--- src/rtl/systolic_mem_arbiter.sv ---
// systolic_mem_arbiter
// Shares one single-port operand/result memory between the systolic array
// controller (port 0) and the host/loader path (port 1). One access is granted
// per cycle, locked bursts keep ownership with one port, and every read return
// is steered back to the port that issued it.
// Optional build macro: SYS_ARB_FIXED_PRIO_EN -- when defined, IDLE ties always
// go to port 0 and the round-robin pointer is removed.

module systolic_mem_arbiter #(
    parameter int WIDTH    = 16,
    parameter int ADDR_W   = 12,
    parameter int READ_LAT = 1
) (
    input  logic              clk,
    input  logic              rst,
    input  logic              req0,
    input  logic              req1,
    input  logic              we0,
    input  logic              we1,
    input  logic              lock0,
    input  logic              lock1,
    input  logic [ADDR_W-1:0] addr0,
    input  logic [ADDR_W-1:0] addr1,
    input  logic [WIDTH-1:0]  wdata0,
    input  logic [WIDTH-1:0]  wdata1,
    output logic              gnt0,
    output logic              gnt1,
    output logic              rvalid0,
    output logic              rvalid1,
    output logic [WIDTH-1:0]  rdata0,
    output logic [WIDTH-1:0]  rdata1,
    output logic [ADDR_W-1:0] mem_addr,
    output logic              mem_we,
    output logic [WIDTH-1:0]  mem_wdata,
    input  logic [WIDTH-1:0]  mem_rdata
);

    typedef enum logic [1:0] {
        IDLE  = 2'd0,
        LOCK0 = 2'd1,
        LOCK1 = 2'd2
    } state_t;

    state_t state;
    state_t next_state;
    logic   pick1;
    logic   issue_read;

    // Return pipeline: one {valid, port} slot per cycle of memory latency.
    logic [READ_LAT-1:0] vld_pipe;
    logic [READ_LAT-1:0] port_pipe;
    logic                ret_valid;
    logic                ret_port;

`ifndef SYS_ARB_FIXED_PRIO_EN
    // 1 = port 1 received the most recent grant; ties go to the other port.
    logic last;

    // Remember which port was granted most recently for round-robin ties.
    always_ff @(posedge clk or negedge rst) begin
        if (!rst) begin
            last <= 1'b1;
        end else if (gnt0 || gnt1) begin
            last <= gnt1;
        end
    end
`endif

    // FSM state register; reset releases any lock.
    always_ff @(posedge clk or negedge rst) begin
        if (!rst) begin
            state <= IDLE;
        end else begin
            state <= next_state;
        end
    end

    // Grant decision and next state; nothing is granted while reset is held.
    always_comb begin
        next_state = state;
        gnt0       = 1'b0;
        gnt1       = 1'b0;
`ifdef SYS_ARB_FIXED_PRIO_EN
        pick1      = 1'b0;
`else
        pick1      = ~last;
`endif
        if (rst) begin
            case (state)
                IDLE: begin
                    if (req0 && (!req1 || !pick1)) begin
                        gnt0 = 1'b1;
                        if (lock0) next_state = LOCK0;
                    end else if (req1) begin
                        gnt1 = 1'b1;
                        if (lock1) next_state = LOCK1;
                    end
                end
                LOCK0: begin
                    if (req0) begin
                        gnt0 = 1'b1;
                        if (!lock0) next_state = IDLE;
                    end else begin
                        next_state = IDLE;
                    end
                end
                LOCK1: begin
                    if (req1) begin
                        gnt1 = 1'b1;
                        if (!lock1) next_state = IDLE;
                    end else begin
                        next_state = IDLE;
                    end
                end
                default: next_state = IDLE;
            endcase
        end
    end

    // Memory-side mux; with no grant port 0 drives address/data but never writes.
    always_comb begin
        mem_addr   = gnt1 ? addr1  : addr0;
        mem_wdata  = gnt1 ? wdata1 : wdata0;
        mem_we     = (gnt0 & we0) | (gnt1 & we1);
        issue_read = (gnt0 & ~we0) | (gnt1 & ~we1);
    end

    generate
        if (READ_LAT > 1) begin : g_deep_pipe
            // Carry each granted read's tag alongside the memory latency.
            always_ff @(posedge clk or negedge rst) begin
                if (!rst) begin
                    vld_pipe  <= '0;
                    port_pipe <= '0;
                end else begin
                    vld_pipe  <= {vld_pipe[READ_LAT-2:0], issue_read};
                    port_pipe <= {port_pipe[READ_LAT-2:0], gnt1};
                end
            end
        end else begin : g_short_pipe
            // Single-cycle latency needs only one tag slot.
            always_ff @(posedge clk or negedge rst) begin
                if (!rst) begin
                    vld_pipe  <= '0;
                    port_pipe <= '0;
                end else begin
                    vld_pipe  <= issue_read;
                    port_pipe <= gnt1;
                end
            end
        end
    endgenerate

    assign ret_valid = vld_pipe[READ_LAT-1];
    assign ret_port  = port_pipe[READ_LAT-1];

    // Capture returning data into the issuing port and pulse its rvalid.
    always_ff @(posedge clk or negedge rst) begin
        if (!rst) begin
            rvalid0 <= 1'b0;
            rvalid1 <= 1'b0;
            rdata0  <= '0;
            rdata1  <= '0;
        end else begin
            rvalid0 <= ret_valid & ~ret_port;
            rvalid1 <= ret_valid & ret_port;
            if (ret_valid && !ret_port) rdata0 <= mem_rdata;
            if (ret_valid && ret_port)  rdata1 <= mem_rdata;
        end
    end

endmodule

--- config.mk ---
export PLATFORM = ihp-sg13g2
export DESIGN_NAME = systolic_mem_arbiter
export DESIGN_NICKNAME = d
export VERILOG_FILES = /design/src/rtl/systolic_mem_arbiter.sv
export SDC_FILE = /design/constraint.sdc
export NUM_CORES = 1
export LEC_CHECK = 0
export BUFFER_PORTS_ARGS = -buffer_cell sg13g2_buf_4
export CAP_MARGIN = 20
export CORE_MARGIN = 20
export CORE_UTILIZATION = 25
export CTS_BUF_LIST = sg13g2_buf_8
export CTS_CLUSTER_DIAMETER = 120
export DETAILED_ROUTE_END_ITERATION = 10
export GPL_TIMING_DRIVEN = 0
export PLACE_DENSITY = 0.62
export SLEW_MARGIN = 20
export SYNTH_ARGS = -nofsm -noshare
export SYNTH_HDL_FRONTEND = slang
export SYNTH_SLANG_ARGS = --single-unit
--- constraint.sdc ---
create_clock -name clk -period 1.8 [get_ports clk]
set_clock_uncertainty 0.1 [all_clocks]
set_input_delay 0.45 -clock clk [delete_from_list [all_inputs] [get_ports clk]]
set_output_delay 0.45 -clock clk [all_outputs]
set_load 0.03 [all_outputs]
-- Word level (Yosys, flattened, before mapping)
Index checks and enable logic that the tools add are counted.
- flip-flop bits (word level): 39
- input port bits: 80
- output and inout port bits: 65
- word-level logic and storage cells: 54
- eq/ne operators: 7
- multiplexer cells: 19
- bitwise gates (word level): 11
- reductions and logical operators: 9
- operators by type and width (kind ; count):
    $mux W16 ; 1
    $mux W2 ; 8
    $ne A3 B3 Y1 const B ; 5
    $mux W12 ; 1
    $and A1 B1 Y1 ; 6
    $mux W1 ; 6
    $pmux W2 S3 ; 1
    $reduce_and A6 Y1 ; 1
    $pmux W1 S2 ; 2
    $logic_and A1 B1 Y1 ; 3
    $not A1 Y1 ; 3
    $eq A2 B1 Y1 const B ; 1
    $eq A2 B2 Y1 const B ; 1
    $logic_not A1 Y1 ; 2
    $logic_not A2 Y1 ; 1
    $logic_or A1 B1 Y1 ; 2
    $or A1 B1 Y1 ; 2

-- Depth between registers and ports, before layout
Gate-level depths: netlist of run 1.
- depth in word-level cells: 8
- gate-level depth with buffers: 5
- gate-level depth less buffers: 4

-- Least setup slack after synthesis of run 1
OpenSTA, ideal clock, no wires.
- path type: input port to output port
- from: input req1
- to: output mem_wdata[0]
- data arrival time: 1.083 ns
- required time: 1.250 ns
- slack: 0.167 ns
- stages on the path: 4
- path buffers: 1
- cell sequence: nand3b_1 > a21oi_2 > buf_8 > mux2_1
- longest elaborated chain between the ends: 7
- elaborated cells between the ends (all ways): 8
- those cells by class: mux: 5; reduce/logical: 3
- RTL lines (what ; line ; RTL):
    start, declared ; 17 ; input logic req1,
    $logic_not A1 Y1 ; 91 ; if (req0 && (!req1 || !pick1)) begin
    $logic_or A1 B1 Y1 ; 91 ;
    $logic_and A1 B1 Y1 ; 91 ;
    $mux W1 ; 91 ;
    $pmux W1 S2 * ; 89 ; case (state)
    $mux W1 * ; 88 ; if (rst) begin
    via gnt1 ; 27 ; output logic gnt1,
    $mux W16 * ; 123 ; mem_wdata = gnt1 ? wdata1 : wdata0;
    end, declared ; 34 ; output logic [WIDTH-1:0] mem_wdata,
The timed path passes the listed nets; every way through them passes the cells marked *.

-- Worst setup path after layout of run 1
- from: input req0
- to: output mem_addr[9]
- longest elaborated chain between the ends: 5
- RTL lines (what ; line ; RTL):
    start, declared ; 16 ; input logic req0,
    $logic_and A1 B1 Y1 ; 91 ;
    $mux W1 ; 91 ;
    $pmux W1 S2 ; 89 ;
    $mux W1 ; 88 ;
    $mux W12 ; 122 ; mem_addr = gnt1 ? addr1 : addr0;
    end, declared ; 32 ; output logic [ADDR_W-1:0] mem_addr,
Every way passes these cells.

==> results.sh, run 1 <==
export IMPL_overflow=0
export IMPL_worstPathArrival_ps=1200
export IMPL_globalplace_congestion=0.6365
export IMPL_rsz0062_at_grt="true"
export IMPL_dpl_hpwl_um=8637
export IMPL_synth_top_area_frac=0.5607
export IMPL_synth_warning_count=1
export IMPL_synth_distinct_cells=20
export IMPL_dp_cells=294
export IMPL_synthTopCellsByArea="dfrbpq_1, mux2_1, buf_8"
export IMPL_required_ps=1250
export IMPL_ys_seq_area_frac=0.5607
export IMPL_cts_root_buf="buf_8"
export IMPL_worstSetupPathType="input port to output port"
export IMPL_r2r_start="ret_valid"
export IMPL_avgSynthCellArea_sq_um=24.69
export IMPL_core_area_sq_um=13170
export IMPL_path_clk_slew_ps=30
export IMPL_path_buf_inv=5
export IMPL_grt_usage=0.05868
export IMPL_num_fill_cells=728
export IMPL_drv_fanout=0
export IMPL_p_leak_nw=508.6
export IMPL_hold_class="flop to flop"
export IMPL_grt_pass1_wl_um=14950
export IMPL_swShare=0.2607
export IMPL_regToRegEndpoint="rdata0[4]"
export IMPL_insertion_delay_ps=170
export IMPL_port_buffers=144
export IMPL_hold_depth=1
export IMPL_start_kind="input port"
export IMPL_synthesis_nets=218
export IMPL_p_comb_frac=0.371
export IMPL_boundaryPins=145
export IMPL_r2r_slack_ps=590
export IMPL_hold_buffers=0
export IMPL_clkPwrFrac=0.158
export IMPL_drc=0
export IMPL_drive_above_1_share=0.5446
export IMPL_diodes=0
export IMPL_antenna_found_initial=0
export IMPL_layout_commonest_cell="buf_4"
export IMPL_route_vias_total=1574
export IMPL_worstPathMaxFanout=8
export IMPL_synth_largest_area_cell="dfrbpq_1"
export IMPL_p_int_w=0.002768
export IMPL_synth_seq_cells=39
export IMPL_slowest_delay_ps=130
export IMPL_h_tree_depth=3
export IMPL_final_setup_viol_count=0
export IMPL_start_util=0.2587
export IMPL_synth_cell_area_sq_um=3407
export IMPL_layout_min_cycle_time_ps=1752
export IMPL_maxSlewViolCount=0
export IMPL_slew_headroom=0.9008
export IMPL_ant_nets=0
export IMPL_critPathTopFamily="buffers and inverters"
export IMPL_cts_buffers_inserted=9
export IMPL_r2r_cells=5
export IMPL_die_y_um=156.7
export IMPL_hold_end="rdata1[7]"
export IMPL_finalNetCount=395
export IMPL_fin_crit_sh=0.9732
export IMPL_vias_per_cell=5.013
export IMPL_taps=0
export IMPL_rows=30
export IMPL_end_kind="output port"
export IMPL_syn_to_final_growth_pct=82.00
export IMPL_status="completed"
export IMPL_maxCapViolCount=0
export IMPL_final_cell_mix="buf_4, mux2_1, dfrbpq_1"
export IMPL_tightest_slew_ps=248.7
export IMPL_crit_chain="buf_4 > nor2b_2 > a21oi_2 > buf_8 > buf_16 > buf_16 > mux2_1 > buf_4"
export IMPL_drt_iter0_markers=23
export IMPL_clock_path_buffers=2
export IMPL_wire_per_inst_um=32.70
export IMPL_vdd_drop_max_mv=9.766
export IMPL_drtPass1Iterations=4
export IMPL_grt_max_degree=9
export IMPL_pwr_share_seq=0.472
export IMPL_cts_tree="built"
export IMPL_min_delay_start="rdata1[7]"
export IMPL_fin_cells=314
export IMPL_powerDensity_nw_per_um2=603.8
export IMPL_fmax_mhz=570.9
export IMPL_first_global_vias=1864
export IMPL_fp_dieW_um=156.7
export IMPL_cp_slowest_cell="mux2_1"
export IMPL_finalHoldViolations=0
export IMPL_netSwitchingPower_w=0.0009763
export IMPL_dieArea_sq_um=24570
export IMPL_routed_wirelength_um=10270
export IMPL_hold_worst_slack_ps=217.4
export IMPL_syn_inst=138
export IMPL_cts_sinks=39
[state kept, by name, summed over array words and instances, names as in the netlist]
| signal | count |
|---|---|
| rvalid0 | 1 |
| state | 2 |
| ret_valid | 1 |
| rvalid1 | 1 |
| last | 1 |
| rdata1 | 16 |
| rdata0 | 16 |
| port_pipe | 1 |
[cells in the mapped netlist]
master / n
a21o_1: 1
a21oi_1: 3
a21oi_2: 1
and2_1: 2
buf_2: 3
buf_4: 1
buf_8: 3
dfrbpq_1: 39
inv_1: 6
mux2_1: 58
mux2_2: 3
nand2_1: 4
nand2b_1: 3
nand3_1: 1
nand3b_1: 1
nor2b_1: 2
nor2b_2: 1
nor3_1: 1
nor4_1: 2
o21ai_1: 3
[per-stage QoR]
stage	worst slack (ps)	area, sq um	TNS [ps]	power [W]	utilization
2_1_floorplan	166.9	3407	0	0.002419	-
3_3_place_gp	-274.8	5498	-7809	0.003091	0.4174
3_5_place_dp	-506.0	5585	-12800	0.003110	0.4240
4_1_cts	-14.50	6173	-87.08	0.003788	0.4686
5_1_grt	-6.701	6202	-6.701	0.003906	0.4708
6_report	48.31	6202	0	0.003745	0.4708
[layer usage]
| layer | routed length [um] | global-route usage |
|---|---|---|
| Metal5 | 0 | 0 |
| Metal4 | 35 | 0 |
| Metal3 | 5741 | 0.1153 |
| Metal2 | 4491 | 0.1190 |
[how the worst max path moves through the flow]
stage | cells past startpoint | end | startpoint
floorplan | 4 | mem_wdata[0] | req1
global placement | 6 | mem_wdata[14] | rst
detailed placement | 8 | mem_addr[1] | rst
CTS | 9 | mem_wdata[5] | rst
global route | 8 | mem_wdata[5] | rst
finish | 8 | mem_addr[9] | req0
[power by group through the flow]
stage	Combinational [W]	Sequential [W]	Clock, W
after floorplan	0.000367	0.00205	0
after global placement	0.00131	0.00178	0
after detailed placement	0.00133	0.00178	0
after CTS	0.00141	0.00177	0.000610
after global routing	0.00147	0.00180	0.000641
final	0.00139	0.00177	0.000591
[timing repair]
action | 4_1_cts | 5_1_grt
hold endpoints to repair | 0 | 0
gates resized for setup | 24 | 3
setup buffers | 8 | 3
endpoints found under the setup margin | 30 | 28
pin swaps | 2 | 1
[layout make-up]
cell class / count / area (sq um) / area share
Sequential cell: 39 / 1911 / 0.3081
Multi-Input combinational cell: 86 / 1352 / 0.2180
Buffer: 7 / 177.8 / 0.02867
Clock inverter: 1 / 5.443 / 0.0008777
Inverter: 6 / 32.66 / 0.005266
Clock buffer: 9 / 212.3 / 0.03423
Timing Repair Buffer: 166 / 2511 / 0.4049
[cells by family (layout without fill, tap and decap cells)]
kind of cell | after synthesis | in the layout | share of synthesized area
compound gates | 8 | 8 | 0.02396
mux | 61 | 61 | 0.3264
buf+inv | 13 | 189 | 0.04260
flops | 39 | 39 | 0.5607
simple gates | 17 | 17 | 0.04633
(Power assumes the default switching activity.)
==> run 2, diff against run 1 <==
--- a/config.mk
+++ b/config.mk
@@ -7,13 +7,15 @@
 export LEC_CHECK = 0
 export BUFFER_PORTS_ARGS = -buffer_cell sg13g2_buf_4
 export CAP_MARGIN = 20
+export CELL_PAD_IN_SITES_DETAIL_PLACEMENT = 0
+export CELL_PAD_IN_SITES_GLOBAL_PLACEMENT = 1
 export CORE_MARGIN = 20
 export CORE_UTILIZATION = 25
 export CTS_BUF_LIST = sg13g2_buf_8
 export CTS_CLUSTER_DIAMETER = 120
 export DETAILED_ROUTE_END_ITERATION = 10
 export GPL_TIMING_DRIVEN = 0
-export PLACE_DENSITY = 0.62
+export PLACE_DENSITY = 0.74
 export SLEW_MARGIN = 20
 export SYNTH_ARGS = -nofsm -noshare
 export SYNTH_HDL_FRONTEND = slang
==> run 2 against run 1 <==
Design area down 1.6%. Non-clock buffer count is 5 lower. Worst setup slack lost 28 ps. Sequential share of layout area increased by 0.49 points. Largest cell class unchanged. Largest power group unchanged.
==> results.sh, run 2 (synthesis results as in run 1) <==
export IMPL_status="completed"
export IMPL_ant_nets=0
export IMPL_overflow=0
export IMPL_drtPass1Iterations=3
export IMPL_drive_above_1_share=0.5502
export IMPL_first_global_vias=1908
export IMPL_cp_slowest_cell="mux2_1"
export IMPL_final_setup_worst_slack_ps=20.75
export IMPL_maxCapViolCount=0
export IMPL_grt_max_degree=9
export IMPL_port_buffers=144
export IMPL_core_area_sq_um=13170
export IMPL_start_kind="input port"
export IMPL_dieArea_sq_um=24570
export IMPL_final_cell_mix="buf_4, mux2_1, dfrbpq_1"
export IMPL_syn_to_final_growth_pct=79.18
export IMPL_taps=0
export IMPL_p_leak_nw=508.1
export IMPL_worstPathArrival_ps=1230
export IMPL_r2r_start="ret_valid"
export IMPL_route_vias_total=1546
export IMPL_cts_buffers_inserted=9
export IMPL_grt_pass1_wl_um=14830
export IMPL_vdd_drop_max_mv=5.411
export IMPL_start_util=0.2587
export IMPL_rows=30
export IMPL_path_common_cell="buf_8"
export IMPL_crit_chain="buf_8 > nand3b_1 > a21oi_2 > buf_8 > buf_16 > buf_16 > mux2_1 > buf_8"
export IMPL_fp_dieW_um=156.7
export IMPL_wire_per_inst_um=33.60
export IMPL_path_clk_slew_ps=30
export IMPL_worstSetupPathType="input port to output port"
export IMPL_cts_root_buf="buf_8"
export IMPL_seqCellArea_sq_um=1911
export IMPL_slew_headroom=0.9024
export IMPL_r2r_cells=5
export IMPL_worstPathMaxFanout=8
export IMPL_tightest_slew_ps=244.7
export IMPL_insertion_delay_ps=170
export IMPL_regToRegEndpoint="rdata0[3]"
export IMPL_r2r_slack_ps=590
export IMPL_vias_per_cell=5.003
export IMPL_largestRegisters="rdata0 x16, rdata1 x16, state x2"
export IMPL_path_buf_inv=5
export IMPL_hold_end="rdata0[14]"
export IMPL_clock_path_buffers=2
export IMPL_grt_usage=0.05905
export IMPL_globalplace_congestion=0.6365
export IMPL_fmax_mhz=562.0
export IMPL_rsz0062_at_grt="true"
export IMPL_maxSlewViolCount=0
export IMPL_required_ps=1250
export IMPL_drv_fanout=0
export IMPL_dpl_hpwl_um=8966
export IMPL_cts_tree="built"
export IMPL_fin_cells=309
export IMPL_finalHoldViolations=0
export IMPL_powerDensity_nw_per_um2=612.5
export IMPL_hold_class="flop to flop"
export IMPL_boundaryPins=145
export IMPL_end_kind="output port"
export IMPL_num_fill_cells=755
export IMPL_die_y_um=156.7
export IMPL_drc=0
export IMPL_worst_path_stages=8
export IMPL_layout_commonest_cell="buf_4"
export IMPL_hold_depth=1
export IMPL_routed_wirelength_um=10380
export IMPL_layout_min_cycle_time_ps=1779
export IMPL_cts_sinks=39
export IMPL_fin_crit_sh=0.9885
export IMPL_finalNetCount=390
export IMPL_antenna_found_initial=0
export IMPL_final_setup_viol_count=0
export IMPL_min_delay_start="rdata0[14]"
export IMPL_drt_iter0_markers=28
export IMPL_diodes=0
export IMPL_total_power_w=0.003739
export IMPL_multiInputGateArea_sq_um=1352
export IMPL_critPathTopFamily="buffers and inverters"
export IMPL_place_ws_ps=-827.2
export IMPL_slowest_delay_ps=170
export IMPL_dp_cells=295
export IMPL_h_tree_depth=3
run 2: cell types whose count changed in the layout (fill, tap and decap cells not counted), sizes merged:
cell / change
buf: -5
run 2: final cells by class:
type,instances,area share
clock inverters,1,0.0008915
multi-input cells,86,0.2214
flip-flops and latches,39,0.3129
clock buffers,9,0.03477
inverters,6,0.005349
plain buffers,7,0.02556
repair buffers,161,0.3991
run 2: worst max path at each step:
stage,start,to
final,req1,mem_addr[5]
after global routing,rst,mem_wdata[14]
after CTS,rst,mem_addr[5]
after detailed placement,rst,mem_addr[5]
after global placement,rst,mem_addr[1]
after floorplan,req1,mem_wdata[0]
run 2: metal layers:
metal	vias up	GRT usage	routed length (um)
Metal2	679	0.1056	4067
Metal5	-	0	0
Metal4	0	0	17
Metal1	865	-	-
Metal3	2	0.1268	6296
run 2: worst register-to-register path: stages (launching register included):
cell and delay [ps]:
dfrbpq_1 180, nor2b_1 90, buf_2 160, buf_4 140, buf_1 220, mux2_1 210
run 2: through the flow:
stage	utilization	TNS, ps	hold WS (ps)	instance area (sq um)
6_report	0.4635	0	216.3	6105
5_1_grt	0.4635	-112.3	225.8	6105
4_1_cts	0.4616	-604.7	221.2	6080
3_5_place_dp	0.4245	-22670	212.6	5592
3_3_place_gp	0.4174	-7367	211.0	5498
2_1_floorplan	-	0	195.5	3407
run 2: repair_timing:
| action | CTS | global route |
|---|---|---|
| resized for setup | 21 | 7 |
| hold buffers | 0 | 0 |
| setup buffers | 6 | 1 |
| setup endpoints to repair | 34 | 20 |
| pin swaps | 1 | 2 |
run 2: report_power, final:
group | internal, W | switching (W)
Sequential | 0.00164 | 0.000130
Clock | 0.000368 | 0.000224
Combinational | 0.000746 | 0.000630
==> run 3, diff against run 2 <==
--- a/config.mk
+++ b/config.mk
@@ -16,6 +16,7 @@
 export DETAILED_ROUTE_END_ITERATION = 10
 export GPL_TIMING_DRIVEN = 0
 export PLACE_DENSITY = 0.74
+export REMOVE_ABC_BUFFERS = 1
 export SLEW_MARGIN = 20
 export SYNTH_ARGS = -nofsm -noshare
 export SYNTH_HDL_FRONTEND = slang
==> run 3 against run 2 <==
Maximum frequency increased by 1.8%. Via count decreased by 0.39%. Die area did not move. Largest power group unchanged. Cell count shrank 0.32%. Routed wire length is 3.3% higher.
==> results.sh, run 3 (synthesis results as in run 1) <==
export IMPL_status="completed"
export IMPL_cts_tree="built"
export IMPL_start_util=0.2587
export IMPL_path_clk_slew_ps=20
export IMPL_wl_metal3_um=6357
export IMPL_worstPathArrival_ps=1200
export IMPL_overflow=0
export IMPL_path_common_cell="buf_4"
export IMPL_insertion_delay_ps=170
export IMPL_r2r_start="ret_valid"
export IMPL_rsz0062_at_grt="true"
export IMPL_hold_buffers=0
export IMPL_core_area_sq_um=13170
export IMPL_critPathTopFamily="buffers and inverters"
export IMPL_diodes=0
export IMPL_start_kind="input port"
export IMPL_grt_max_degree=9
export IMPL_slowest_delay_ps=140
export IMPL_fp_dieW_um=156.7
export IMPL_worst_path_stages=7
export IMPL_worstSetupPathType="input port to output port"
export IMPL_first_global_vias=1836
export IMPL_largestRegisters="rdata0 x16, rdata1 x16, state x2"
export IMPL_drt_iter0_markers=22
export IMPL_drive_above_1_share=0.5357
export IMPL_layout_commonest_cell="buf_4"
export IMPL_cts_root_buf="buf_8"
export IMPL_num_fill_cells=763
export IMPL_wire_per_inst_um=34.82
export IMPL_critical_path_endpoint="mem_addr[1]"
export IMPL_metal2Wirelength_um=4362
export IMPL_crit_chain="buf_4 > nor2b_2 > a21oi_2 > buf_2 > buf_8 > mux2_1 > buf_4"
export IMPL_cp_slowest_cell="mux2_1"
export IMPL_cts_sinks=39
export IMPL_vias_per_cell=5.000
export IMPL_drv_fanout=0
export IMPL_end_kind="output port"
export IMPL_grt_pass1_wl_um=14880
export IMPL_finalNetCount=389
export IMPL_globalplace_congestion=0.6646
export IMPL_seqCellArea_sq_um=1911
export IMPL_hold_class="flop to flop"
export IMPL_finalHoldViolations=0
export IMPL_fmax_mhz=572.1
export IMPL_multiInputGateArea_sq_um=1352
export IMPL_required_ps=1250
export IMPL_h_tree_depth=3
export IMPL_regToRegEndpoint="rdata0[7]"
export IMPL_total_power_w=0.003710
export IMPL_final_cell_mix="buf_4, mux2_1, dfrbpq_1"
export IMPL_fin_tns_setup_ps=0
export IMPL_dpl_hpwl_um=9119
export IMPL_final_setup_viol_count=0
export IMPL_maxSlewViolCount=0
export IMPL_taps=0
export IMPL_grt_usage=0.05938
export IMPL_p_leak_nw=512.5
export IMPL_dieArea_sq_um=24570
export IMPL_crit_start="req0"
export IMPL_slew_headroom=0.8910
export IMPL_antenna_found_initial=0
export IMPL_r2r_slack_ps=360
export IMPL_route_vias_total=1540
export IMPL_vdd_drop_max_mv=9.951
export IMPL_worstPathMaxFanout=8
export IMPL_ant_nets=0
export IMPL_layout_min_cycle_time_ps=1748
export IMPL_clock_path_buffers=2
export IMPL_port_buffers=144
export IMPL_boundaryPins=145
export IMPL_r2r_cells=4
export IMPL_path_buf_inv=4
export IMPL_maxCapViolCount=0
export IMPL_tightest_slew_ps=273.2
export IMPL_powerDensity_nw_per_um2=621.9
export IMPL_fin_crit_sh=0.9711
export IMPL_cts_buffers_inserted=9
export IMPL_routed_wirelength_um=10730
export IMPL_drc=0
export IMPL_die_y_um=156.7
export IMPL_syn_to_final_growth_pct=75.08
export IMPL_dr_wl_metal4_um=5
export IMPL_drtPass1Iterations=3
export IMPL_rows=30
==> run 3: changes by cell type in the layout (fill, tap and decap cells not counted) <==
cell    delta
buf_2      -2
buf_1      +4
buf_8      -5
buf_16     -2
buf_4      +4
==> run 3: worst min path at each step <==
stage                    start          to  slack, ps  cells after the start
detailed placement   rdata1[7]   rdata1[7]        210                      1
CTS                  rdata0[6]   rdata0[6]        220                      1
finish               rdata1[6]   rdata1[6]        220                      1
floorplan             state[1]    state[1]        200                      2
global placement     rdata1[5]   rdata1[5]        210                      1
global route        rdata0[15]  rdata0[15]        230                      1
==> run 3: per-layer routing <==
metal	share of wire	vias up	global-route usage
Metal1	-	866	-
Metal2	0.41	672	0.1141
Metal3	0.59	2	0.1215
Metal4	0.00047	0	0
Metal5	0	-	0
==> run 3: report_power, final <==
group	total, W	switching, W	internal (W)
logic	0.00136	0.000636	0.000720
clock network	0.000587	0.000219	0.000368
registers	0.00177	0.000126	0.00164
==> run 3: what timing repair did <==
item                                   in CTS  in global routing
endpoints found under the hold margin       0                  0
setup buffers                              11                  2
resized for setup                          28                  5
setup endpoints to repair                  34                 30
pin swaps                                   1                  1
==> run 3: through the flow <==
stage,util,hold WS [ps],std cells,instance area [sq um],setup slack (ps)
2_1_floorplan,-,195.5,131,3295,-241.3
3_3_place_gp,0.4088,212.2,275,5385,-784.0
3_5_place_dp,0.4176,213.1,291,5501,-1057
4_1_cts,0.4579,220.7,309,6031,-62.06
5_1_grt,0.4529,229.4,308,5966,-4.809
6_report,0.4529,217.1,308,5966,51.97
==> run 3: worst register-to-register path, stage delays in order (launching register included) <==
cell	delay [ps]
dfrbpq_1	180
nor2b_1	240
buf_1	280
buf_1	290
mux2_1	220
==> run 3: layout make-up <==
type	count	share of cell area
Timing Repair Buffer	167	0.4112
Multi-Input combinational cell	86	0.2266
Clock inverter	1	0.0009124
Clock buffer	9	0.03558
Inverter	6	0.005474
Sequential cell	39	0.3203
